`src/rtl/mips_ctrl_pkg.sv`:
```
// Shared encodings for the multi-cycle MIPS main control FSM: states, opcodes and datapath mux selects.
package mips_ctrl_pkg;

    typedef enum logic [3:0] {
        S_FETCH    = 4'd0,
        S_DECODE   = 4'd1,
        S_MEMADR   = 4'd2,
        S_MEMRD    = 4'd3,
        S_MEMWB    = 4'd4,
        S_MEMWR    = 4'd5,
        S_RTYPE_EX = 4'd6,
        S_RTYPE_WB = 4'd7,
        S_BEQ_EX   = 4'd8,
        S_ADDI_EX  = 4'd9,
        S_IMM_WB   = 4'd10,
        S_J_EX     = 4'd11,
        S_LOGI_EX  = 4'd12
    } state_t;

    localparam logic [5:0] OP_RTYPE = 6'b000000;
    localparam logic [5:0] OP_J     = 6'b000010;
    localparam logic [5:0] OP_BEQ   = 6'b000100;
    localparam logic [5:0] OP_ADDI  = 6'b001000;
    localparam logic [5:0] OP_ANDI  = 6'b001100;
    localparam logic [5:0] OP_ORI   = 6'b001101;
    localparam logic [5:0] OP_LW    = 6'b100011;
    localparam logic [5:0] OP_SW    = 6'b101011;

    localparam logic [1:0] ALUB_RT      = 2'b00;
    localparam logic [1:0] ALUB_FOUR    = 2'b01;
    localparam logic [1:0] ALUB_IMM     = 2'b10;
    localparam logic [1:0] ALUB_IMM_SH2 = 2'b11;

    localparam logic [1:0] ALUOP_ADD   = 2'b00;
    localparam logic [1:0] ALUOP_SUB   = 2'b01;
    localparam logic [1:0] ALUOP_FUNCT = 2'b10;
    localparam logic [1:0] ALUOP_LOGI  = 2'b11;

    localparam logic [1:0] PCSRC_ALU    = 2'b00;
    localparam logic [1:0] PCSRC_ALUOUT = 2'b01;
    localparam logic [1:0] PCSRC_JUMP   = 2'b10;

    typedef struct packed {
        logic       mem_req;
        logic       mem_we;
        logic       iord;
        logic       ir_we;
        logic       pc_we;
        logic       reg_we;
        logic       reg_dst;
        logic       mem_to_reg;
        logic       alusrc_a;
        logic [1:0] alusrc_b;
        logic [1:0] alu_op;
        logic [1:0] pc_src;
        logic       ext_sel;
    } ctrl_t;

endpackage

```
`src/rtl/mips_ctrl_decode.sv`:
```
// Combinational state-to-control decoder for the multi-cycle MIPS FSM.
// LOGIC_IMM_EN adds the LOGI_EX decode (zero-extended immediate, logic ALU op).
module mips_ctrl_decode
    import mips_ctrl_pkg::*;
(
    input  state_t state,
    input  logic   mem_ready,
    input  logic   zero,
    output ctrl_t  ctrl
);

    always_comb begin
        ctrl = '0;
        case (state)
            S_FETCH: begin
                ctrl.mem_req  = 1'b1;
                ctrl.alusrc_b = ALUB_FOUR;
                ctrl.alu_op   = ALUOP_ADD;
                ctrl.pc_src   = PCSRC_ALU;
                ctrl.ir_we    = mem_ready;
                ctrl.pc_we    = mem_ready;
            end
            S_DECODE: begin
                ctrl.alusrc_b = ALUB_IMM_SH2;
                ctrl.alu_op   = ALUOP_ADD;
            end
            S_MEMADR: begin
                ctrl.alusrc_a = 1'b1;
                ctrl.alusrc_b = ALUB_IMM;
                ctrl.alu_op   = ALUOP_ADD;
            end
            S_MEMRD: begin
                ctrl.mem_req = 1'b1;
                ctrl.iord    = 1'b1;
            end
            S_MEMWB: begin
                ctrl.reg_we     = 1'b1;
                ctrl.mem_to_reg = 1'b1;
            end
            S_MEMWR: begin
                ctrl.mem_req = 1'b1;
                ctrl.mem_we  = 1'b1;
                ctrl.iord    = 1'b1;
            end
            S_RTYPE_EX: begin
                ctrl.alusrc_a = 1'b1;
                ctrl.alusrc_b = ALUB_RT;
                ctrl.alu_op   = ALUOP_FUNCT;
            end
            S_RTYPE_WB: begin
                ctrl.reg_we  = 1'b1;
                ctrl.reg_dst = 1'b1;
            end
            S_BEQ_EX: begin
                ctrl.alusrc_a = 1'b1;
                ctrl.alusrc_b = ALUB_RT;
                ctrl.alu_op   = ALUOP_SUB;
                ctrl.pc_src   = PCSRC_ALUOUT;
                ctrl.pc_we    = zero;
            end
            S_ADDI_EX: begin
                ctrl.alusrc_a = 1'b1;
                ctrl.alusrc_b = ALUB_IMM;
                ctrl.alu_op   = ALUOP_ADD;
            end
            S_IMM_WB: begin
                ctrl.reg_we = 1'b1;
            end
            S_J_EX: begin
                ctrl.pc_src = PCSRC_JUMP;
                ctrl.pc_we  = 1'b1;
            end
`ifdef LOGIC_IMM_EN
            S_LOGI_EX: begin
                ctrl.alusrc_a = 1'b1;
                ctrl.alusrc_b = ALUB_IMM;
                ctrl.ext_sel  = 1'b1;
                ctrl.alu_op   = ALUOP_LOGI;
            end
`endif
            default: ;
        endcase
    end

endmodule

```
`src/rtl/mips_multicycle_ctrl.sv`:
```
// Main control FSM for the multi-cycle MIPS datapath with memory request/ready stalls.
// Build option LOGIC_IMM_EN enables andi/ori through LOGI_EX; otherwise they decode as illegal.
//
// state     | meaning
// FETCH     | read instruction at PC, PC += 4 when memory answers
// DECODE    | register read, branch target precompute, opcode dispatch
// MEMADR    | load/store effective address
// MEMRD     | load data read, waits on mem_ready
// MEMWB     | load data to rt
// MEMWR     | store data write, waits on mem_ready
// RTYPE_EX  | ALU op selected by funct
// RTYPE_WB  | ALU result to rd
// BEQ_EX    | compare, take branch on zero
// ADDI_EX   | rs + sign-extended immediate
// IMM_WB    | immediate-op result to rt
// J_EX      | jump target to PC
// LOGI_EX   | rs and/or zero-extended immediate
module mips_multicycle_ctrl
    import mips_ctrl_pkg::*;
#(
    parameter int CNT_W = 32
) (
    input  logic             clk,
    input  logic             reset,
    input  logic [5:0]       opcode,
    input  logic             zero,
    input  logic             mem_ready,
    output logic             mem_req,
    output logic             mem_we,
    output logic             iord,
    output logic             ir_we,
    output logic             pc_we,
    output logic             reg_we,
    output logic             reg_dst,
    output logic             mem_to_reg,
    output logic             alusrc_a,
    output logic [1:0]       alusrc_b,
    output logic [1:0]       alu_op,
    output logic [1:0]       pc_src,
    output logic             ext_sel,
    output logic             illegal,
    output logic [3:0]       state,
    output logic [CNT_W-1:0] instr_cnt
);

    state_t           state_q;
    state_t           state_d;
    ctrl_t            ctrl;
    logic             retire;
    logic             bad_op;
    logic             illegal_q;
    logic [CNT_W-1:0] cnt_q;

    always_ff @(posedge clk or posedge reset) begin
        if (reset) begin
            state_q <= S_FETCH;
        end else begin
            state_q <= state_d;
        end
    end

    always_comb begin
        state_d = state_q;
        case (state_q)
            S_FETCH:    if (mem_ready) state_d = S_DECODE;
            S_DECODE: begin
                case (opcode)
                    OP_LW, OP_SW: state_d = S_MEMADR;
                    OP_RTYPE:     state_d = S_RTYPE_EX;
                    OP_BEQ:       state_d = S_BEQ_EX;
                    OP_ADDI:      state_d = S_ADDI_EX;
                    OP_J:         state_d = S_J_EX;
`ifdef LOGIC_IMM_EN
                    OP_ANDI, OP_ORI: state_d = S_LOGI_EX;
`endif
                    default:      state_d = S_FETCH;
                endcase
            end
            S_MEMADR:   state_d = (opcode == OP_SW) ? S_MEMWR : S_MEMRD;
            S_MEMRD:    if (mem_ready) state_d = S_MEMWB;
            S_MEMWB:    state_d = S_FETCH;
            S_MEMWR:    if (mem_ready) state_d = S_FETCH;
            S_RTYPE_EX: state_d = S_RTYPE_WB;
            S_RTYPE_WB: state_d = S_FETCH;
            S_BEQ_EX:   state_d = S_FETCH;
            S_ADDI_EX:  state_d = S_IMM_WB;
            S_IMM_WB:   state_d = S_FETCH;
            S_J_EX:     state_d = S_FETCH;
`ifdef LOGIC_IMM_EN
            S_LOGI_EX:  state_d = S_IMM_WB;
`endif
            default:    state_d = S_FETCH;
        endcase
    end

    // DECODE falling straight back to FETCH is the only illegal-opcode path.
    assign bad_op = (state_q == S_DECODE) && (state_d == S_FETCH);
    assign retire = (state_q != S_FETCH) && (state_q != S_DECODE) && (state_d == S_FETCH);

    always_ff @(posedge clk or posedge reset) begin
        if (reset) begin
            cnt_q     <= '0;
            illegal_q <= 1'b0;
        end else begin
            illegal_q <= bad_op;
            if (retire) cnt_q <= cnt_q + CNT_W'(1);
        end
    end

    mips_ctrl_decode u_decode (
        .state     (state_q),
        .mem_ready (mem_ready),
        .zero      (zero),
        .ctrl      (ctrl)
    );

    // Reset parks the FSM in FETCH; keep the bus quiet until it is released.
    assign mem_req    = ctrl.mem_req & ~reset;
    assign ir_we      = ctrl.ir_we   & ~reset;
    assign pc_we      = ctrl.pc_we   & ~reset;
    assign mem_we     = ctrl.mem_we;
    assign iord       = ctrl.iord;
    assign reg_we     = ctrl.reg_we;
    assign reg_dst    = ctrl.reg_dst;
    assign mem_to_reg = ctrl.mem_to_reg;
    assign alusrc_a   = ctrl.alusrc_a;
    assign alusrc_b   = ctrl.alusrc_b;
    assign alu_op     = ctrl.alu_op;
    assign pc_src     = ctrl.pc_src;
    assign ext_sel    = ctrl.ext_sel;
    assign illegal    = illegal_q;
    assign state      = state_q;
    assign instr_cnt  = cnt_q;

endmodule

```
`config.mk`:
```
export PLATFORM = ihp-sg13g2
export DESIGN_NAME = mips_multicycle_ctrl
export DESIGN_NICKNAME = d
export VERILOG_FILES = /design/src/rtl/mips_ctrl_pkg.sv /design/src/rtl/mips_ctrl_decode.sv /design/src/rtl/mips_multicycle_ctrl.sv
export SDC_FILE = /design/constraint.sdc
export NUM_CORES = 1
export LEC_CHECK = 0
export ABC_AREA = 1
export BUFFER_PORTS_ARGS = -buffer_cell sg13g2_buf_2
export CELL_PAD_IN_SITES_DETAIL_PLACEMENT = 1
export CELL_PAD_IN_SITES_GLOBAL_PLACEMENT = 1
export CORE_UTILIZATION = 43
export DETAILED_ROUTE_END_ITERATION = 10
export GPL_ROUTABILITY_DRIVEN = 0
export GPL_TIMING_DRIVEN = 0
export PLACE_DENSITY = 0.83
export SLEW_MARGIN = 20
export SYNTH_ARGS = -nofsm -noshare
export SYNTH_HDL_FRONTEND = slang
export SYNTH_SLANG_ARGS = --single-unit
export TNS_END_PERCENT = 5
```
`constraint.sdc`:
```
create_clock -name clk -period 3.7 [get_ports clk]
set_clock_uncertainty 0.15 [all_clocks]
set_input_delay 0.185 -clock clk [delete_from_list [all_inputs] [get_ports clk]]
set_output_delay 0.185 -clock clk [all_outputs]
set_load 0.005 [all_outputs]
```
; After elaboration in Yosys (flattened, before gate mapping)
; Cells that the tools add are included.
[totals]
elab_cells = 55
in_bits = 10
output_inout_bits = 53
regBits = 37
[op_classes]
n_reduce_logical = 13
bitwise = 4
muxes = 17
n_addsub = 1
eq_ne = 17
[op_table]
columns = operator, n
row1 = $pmux W4 S5, 2
row2 = $add A32 B1 Y32 const B, 1
row3 = $pmux W4 S7, 1
row4 = $eq A4 B3 Y1 const B, 4
row5 = $eq A4 B4 Y1 const B, 4
row6 = $eq A6 B6 Y1 const B, 2
row7 = $mux W4, 3
row8 = $eq A4 B2 Y1 const B, 2
row9 = $logic_not A4 Y1, 2
row10 = $mux W1, 8
row11 = $eq A6 B2 Y1 const B, 1
row12 = $eq A6 B3 Y1 const B, 1
row13 = $eq A6 B4 Y1 const B, 1
row14 = $logic_not A6 Y1, 1
row15 = $reduce_or A2 Y1, 3
row16 = $reduce_or A3 Y1, 2
row17 = $eq A4 B1 Y1 const B, 1
row18 = $ne A4 B1 Y1 const B, 1
row19 = $pmux W2 S2, 1
row20 = $reduce_bool A4 Y1, 1
row21 = $reduce_or A4 Y1, 1
row22 = $and A1 B1 Y1, 3
row23 = $logic_and A1 B1 Y1, 3
row24 = $mux W3, 1
row25 = 2 further kinds, 2

; Depth between registers and ports, before layout
[logic_depth]
word_depth = 6
depth_mapped = 14
ltp_nobuf = 14

; Cells and area by module
; From an unflattened synthesis, not the netlist that was laid out.
[hier_totals]
cells_unflattened = 257
area_unflattened_um2 = 3833.8
[modules_own_cells]
columns = mod, n_inst, seq_area_each_um2, area_per_inst_um2, cells_each
row1 = mips_multicycle_ctrl, 1, 1812.6, 3521.8, 219
row2 = mips_ctrl_decode, 1, 0.0, 312.0, 38

; Worst setup path after synthesis
; OpenSTA, ideal clock, no wires.
[synth_timing]
path_kind = reg-to-reg
startpoint = register cnt_q[0] (netlist: instr_cnt[0])
endpoint = register cnt_q[28] (netlist: instr_cnt[28])
slack_ps = 1892
setup_ps = 123
t_required_ps = 3427
synth_period_minus_slack_ps = 1808
stages_incl_launch_ff = 11
t_arrival_ps = 1535
path_buffers = 0
cell_sequence = dfrbpq_1 -> nand2_2 -> nor3_2 -> nand4_1 -> nor3_2 -> nand4_1 -> nor3_2 -> nand4_1 -> nor3_2 -> nand3_1 -> xnor2_1
[synth_via]
elab_chain_cells = 1
[synth_lines]
columns = element, line_no
row1 = "start, declared", mips_multicycle_ctrl.sv:52  ; logic [CNT_W-1:0] cnt_q;
row2 = "start signal, assigned", mips_multicycle_ctrl.sv:106  ; if (retire) cnt_q <= cnt_q + CNT_W'(1);
row3 = $add A32 B1 Y32, mips_multicycle_ctrl.sv:106
; Every way passes these cells.
; A chain may end at the register's enable or synchronous reset.

; Final worst setup path
; Same ends and word-level chain as after synthesis.

==> flow_metrics.py <==
metrics = {
    "status": {
        "status": "finished clean",
    },
    "power": {
        "p_int_mw": 0.758,
        "fin_total_pwr_mw": 0.984,
        "combPwrFrac_pct": 18.9,
        "p_clk_share_pct": 18.4,
        "p_switching_mw": 0.226,
        "seqPwrFrac_pct": 62.6,
        "switching_share_pct": 23.0,
        "irDropWorstVdd_mv": 1.65,
        "leakage_nw": 210,
        "power_density_nw_per_um2": 233,
    },
    "sta": {
        "hold_viol_final": 0,
        "setup_viol": 0,
        "drv_fanout": 0,
        "max_slew.worst_pin.slew_ps": 282,
        "clock.fmax_mhz": 464,
        "setup_slack_ps": 1550,
        "maxSlewViolCount": 0,
        "period_share_pct": 58.2,
        "maxSlewHeadroom_pct": 88.7,
        "tns_ps": 0,
        "finalCriticalPeriod_ps": 2150,
        "rsz0062_at_grt": "no",
    },
    "clock_tree": {
        "cts-root-buf": "buf_4",
        "clkSinkCount": 37,
        "clock_latency_ps": 220,
        "cts_setup_buffers": 0,
        "cts_tree": "built",
        "path_clk_slew_ps": 40,
        "cts_buffers": 9,
        "ctsResizeCount": 0,
        "cts_htree_levels": 3,
        "postCtsHoldBufs": 0,
        "clockBufferDepth": 2,
    },
    "min_path": {
        "holdCritPathClass": "in -> reg",
        "min_to": "state[2]",
        "timing.hold.worst_path_depth": 3,
        "worstHoldStart": "opcode[3]",
    },
    "die": {
        "die_w_microns": 125,
        "taps": 0,
        "die_area_sq_um": 15600,
        "ioPinCount": 63,
        "num_rows": 23,
        "core_sq_um": 7760,
        "die_h_microns": 125,
        "start_util_pct": 44.7,
    },
    "routing": {
        "drtIter0Drc": 100,
        "drc": 0,
        "drt-wirelength-per-cell_microns": 24.1,
        "ant_nets": 0,
        "num_vias": 1648,
        "wl_mm": 7.29,
        "drt-vias-per-instance": 5.46,
        "firstDrtPassIters": 4,
    },
    "cells_and_area": {
        "area_growth_pct": 21.9,
        "seqCellArea_sq_um": 1810,
        "n_antenna_cell": 0,
        "final_common_cell": "buf_2",
        "drive_above_1_share_pct": 24.8,
        "final_cell_mix": "buf_2, inv_1, dfrbpq_1",
        "multi_input_area_sq_um": 1440,
        "nFillCells": 556,
        "nets": 311,
    },
    "yosys": {
        "synthDistinctLibCells": 21,
        "syn_inst": 221,
        "yosysTopAreaCellShare_pct": 52.2,
        "synthTopCellsByArea": "dfrbpq_1, xnor2_1, nor2_1",
        "synth_area_sq_um": 3470,
        "ys_seq_area_share_pct": 52.2,
        "synth_area_leader_cell": "dfrbpq_1",
        "avgSynthCellArea_sq_um": 15.7,
        "yosysWarnings": 1,
        "ys_ff_latch": 37,
        "syn_nets": 231,
    },
    "worst_setup_path": {
        "ff2ff_path_depth": 10,
        "endpoint_kind": "flop",
        "cp.required_ps": 3660,
        "arrival_ps": 2110,
        "r2r_slack_ps": 1550,
        "worstSetupPathType": "reg -> reg",
        "r2r_end": "instr_cnt[28]",
        "r2r-start": "instr_cnt[0]",
        "worstSetupStartpointType": "flop",
        "critPathMaxFanout": 8,
    },
    "grt": {
        "grt_pass1_vias": 1770,
        "grt_pass1_wl_mm": 11.5,
        "grt.total_usage_pct": 6.73,
        "antenna_found_initial": 0,
        "grt_max_degree": 9,
        "grt_remaining_overflow": 0,
    },
    "placed_design": {
        "hpwl_mm": 6.02,
        "portBuffers": 61,
        "dpl_worst_slack_ps": 1510,
    },
    "flow_run": {
        "maxCapViolations": 0,
    },
}
==> final cells by class <==
class	count	share of cell area, %
multi-input cells	146	34.1
clock inverters	3	0.386
repair buffers	69	14.5
flip-flops and latches	37	42.9
clock buffers	9	3.09
tie cells	1	0.172
plain buffers	3	0.515
inverters	34	4.38
==> how the worst max path moves through the flow <==
| stage | start | to | slack [ps] | depth (start not counted) |
|---|---|---|---|---|
| after CTS | instr_cnt[10] | instr_cnt[28] | 1500 | 10 |
| after global routing | instr_cnt[0] | instr_cnt[28] | 1290 | 10 |
| after global placement | instr_cnt[11] | instr_cnt[28] | 1570 | 10 |
| after floorplan | instr_cnt[0] | instr_cnt[28] | 1890 | 10 |
| after detailed placement | instr_cnt[10] | instr_cnt[28] | 1510 | 10 |
| final | instr_cnt[0] | instr_cnt[28] | 1550 | 10 |
==> synth_stat cells <==
master,count
nor3_2,4
nand3_1,17
nand2_2,1
o21ai_1,3
and3_1,2
xnor2_1,24
nor4_1,3
buf_1,3
dfrbpq_1,37
nand4_1,5
nor2b_1,4
nor2_1,27
tielo,1
nor3_1,14
nand3b_1,2
and2_1,3
nand2b_1,4
a21oi_1,9
nand2_1,21
xor2_1,3
inv_1,34
==> cells by family after synthesis <==
family,share of synthesized area [%]
and+or+nand+nor,27.2
DFF,52.2
buffers and inverters,5.96
xor gates and xnor gates,11.3
AOI/OAI and AO/OA,3.14
other,0.209
==> state kept, by name (all words and copies together) (netlist names) <==
signal and flops:
state 4, illegal 1, instr_cnt 32
==> metrics by stage <==
step                utilization, %  hold slack (ps)  area, sq um  std cells
CTS                           54.5             71.7         4230        302
detailed placement            52.6              128         4080        290
global placement              51.8              119         4020        282
global route                  54.5              108         4230        302
finish                        54.5             82.9         4230        302
floorplan                        -              118         3470        221
==> power groups by stage <==
stage / Sequential (mW) / Clock [mW] / Combinational, mW
after global routing: 0.621 / 0.204 / 0.212
final: 0.616 / 0.181 / 0.186
after global placement: 0.621 / 0 / 0.181
after floorplan: 0.617 / 0 / 0.0957
after detailed placement: 0.622 / 0 / 0.192
after CTS: 0.616 / 0.187 / 0.193
==> routing by layer <==
metal	wire length, microns	GRT usage, %
Metal5	0	0
Metal4	104	0
Metal3	3010	9.70
Metal2	4170	18.4
==> worst max-delay path, cell delays in order (launching register included) <==
cell and delay, ps:
dfrbpq_1 230, nand2_2 80, nor3_2 100, nand4_1 190, nor3_2 150, nand4_1 220
nor3_2 150, nand4_1 220, nor3_2 260, nand3_1 170, xnor2_1 120
No activity file was read; power rests on OpenSTA's default activity.
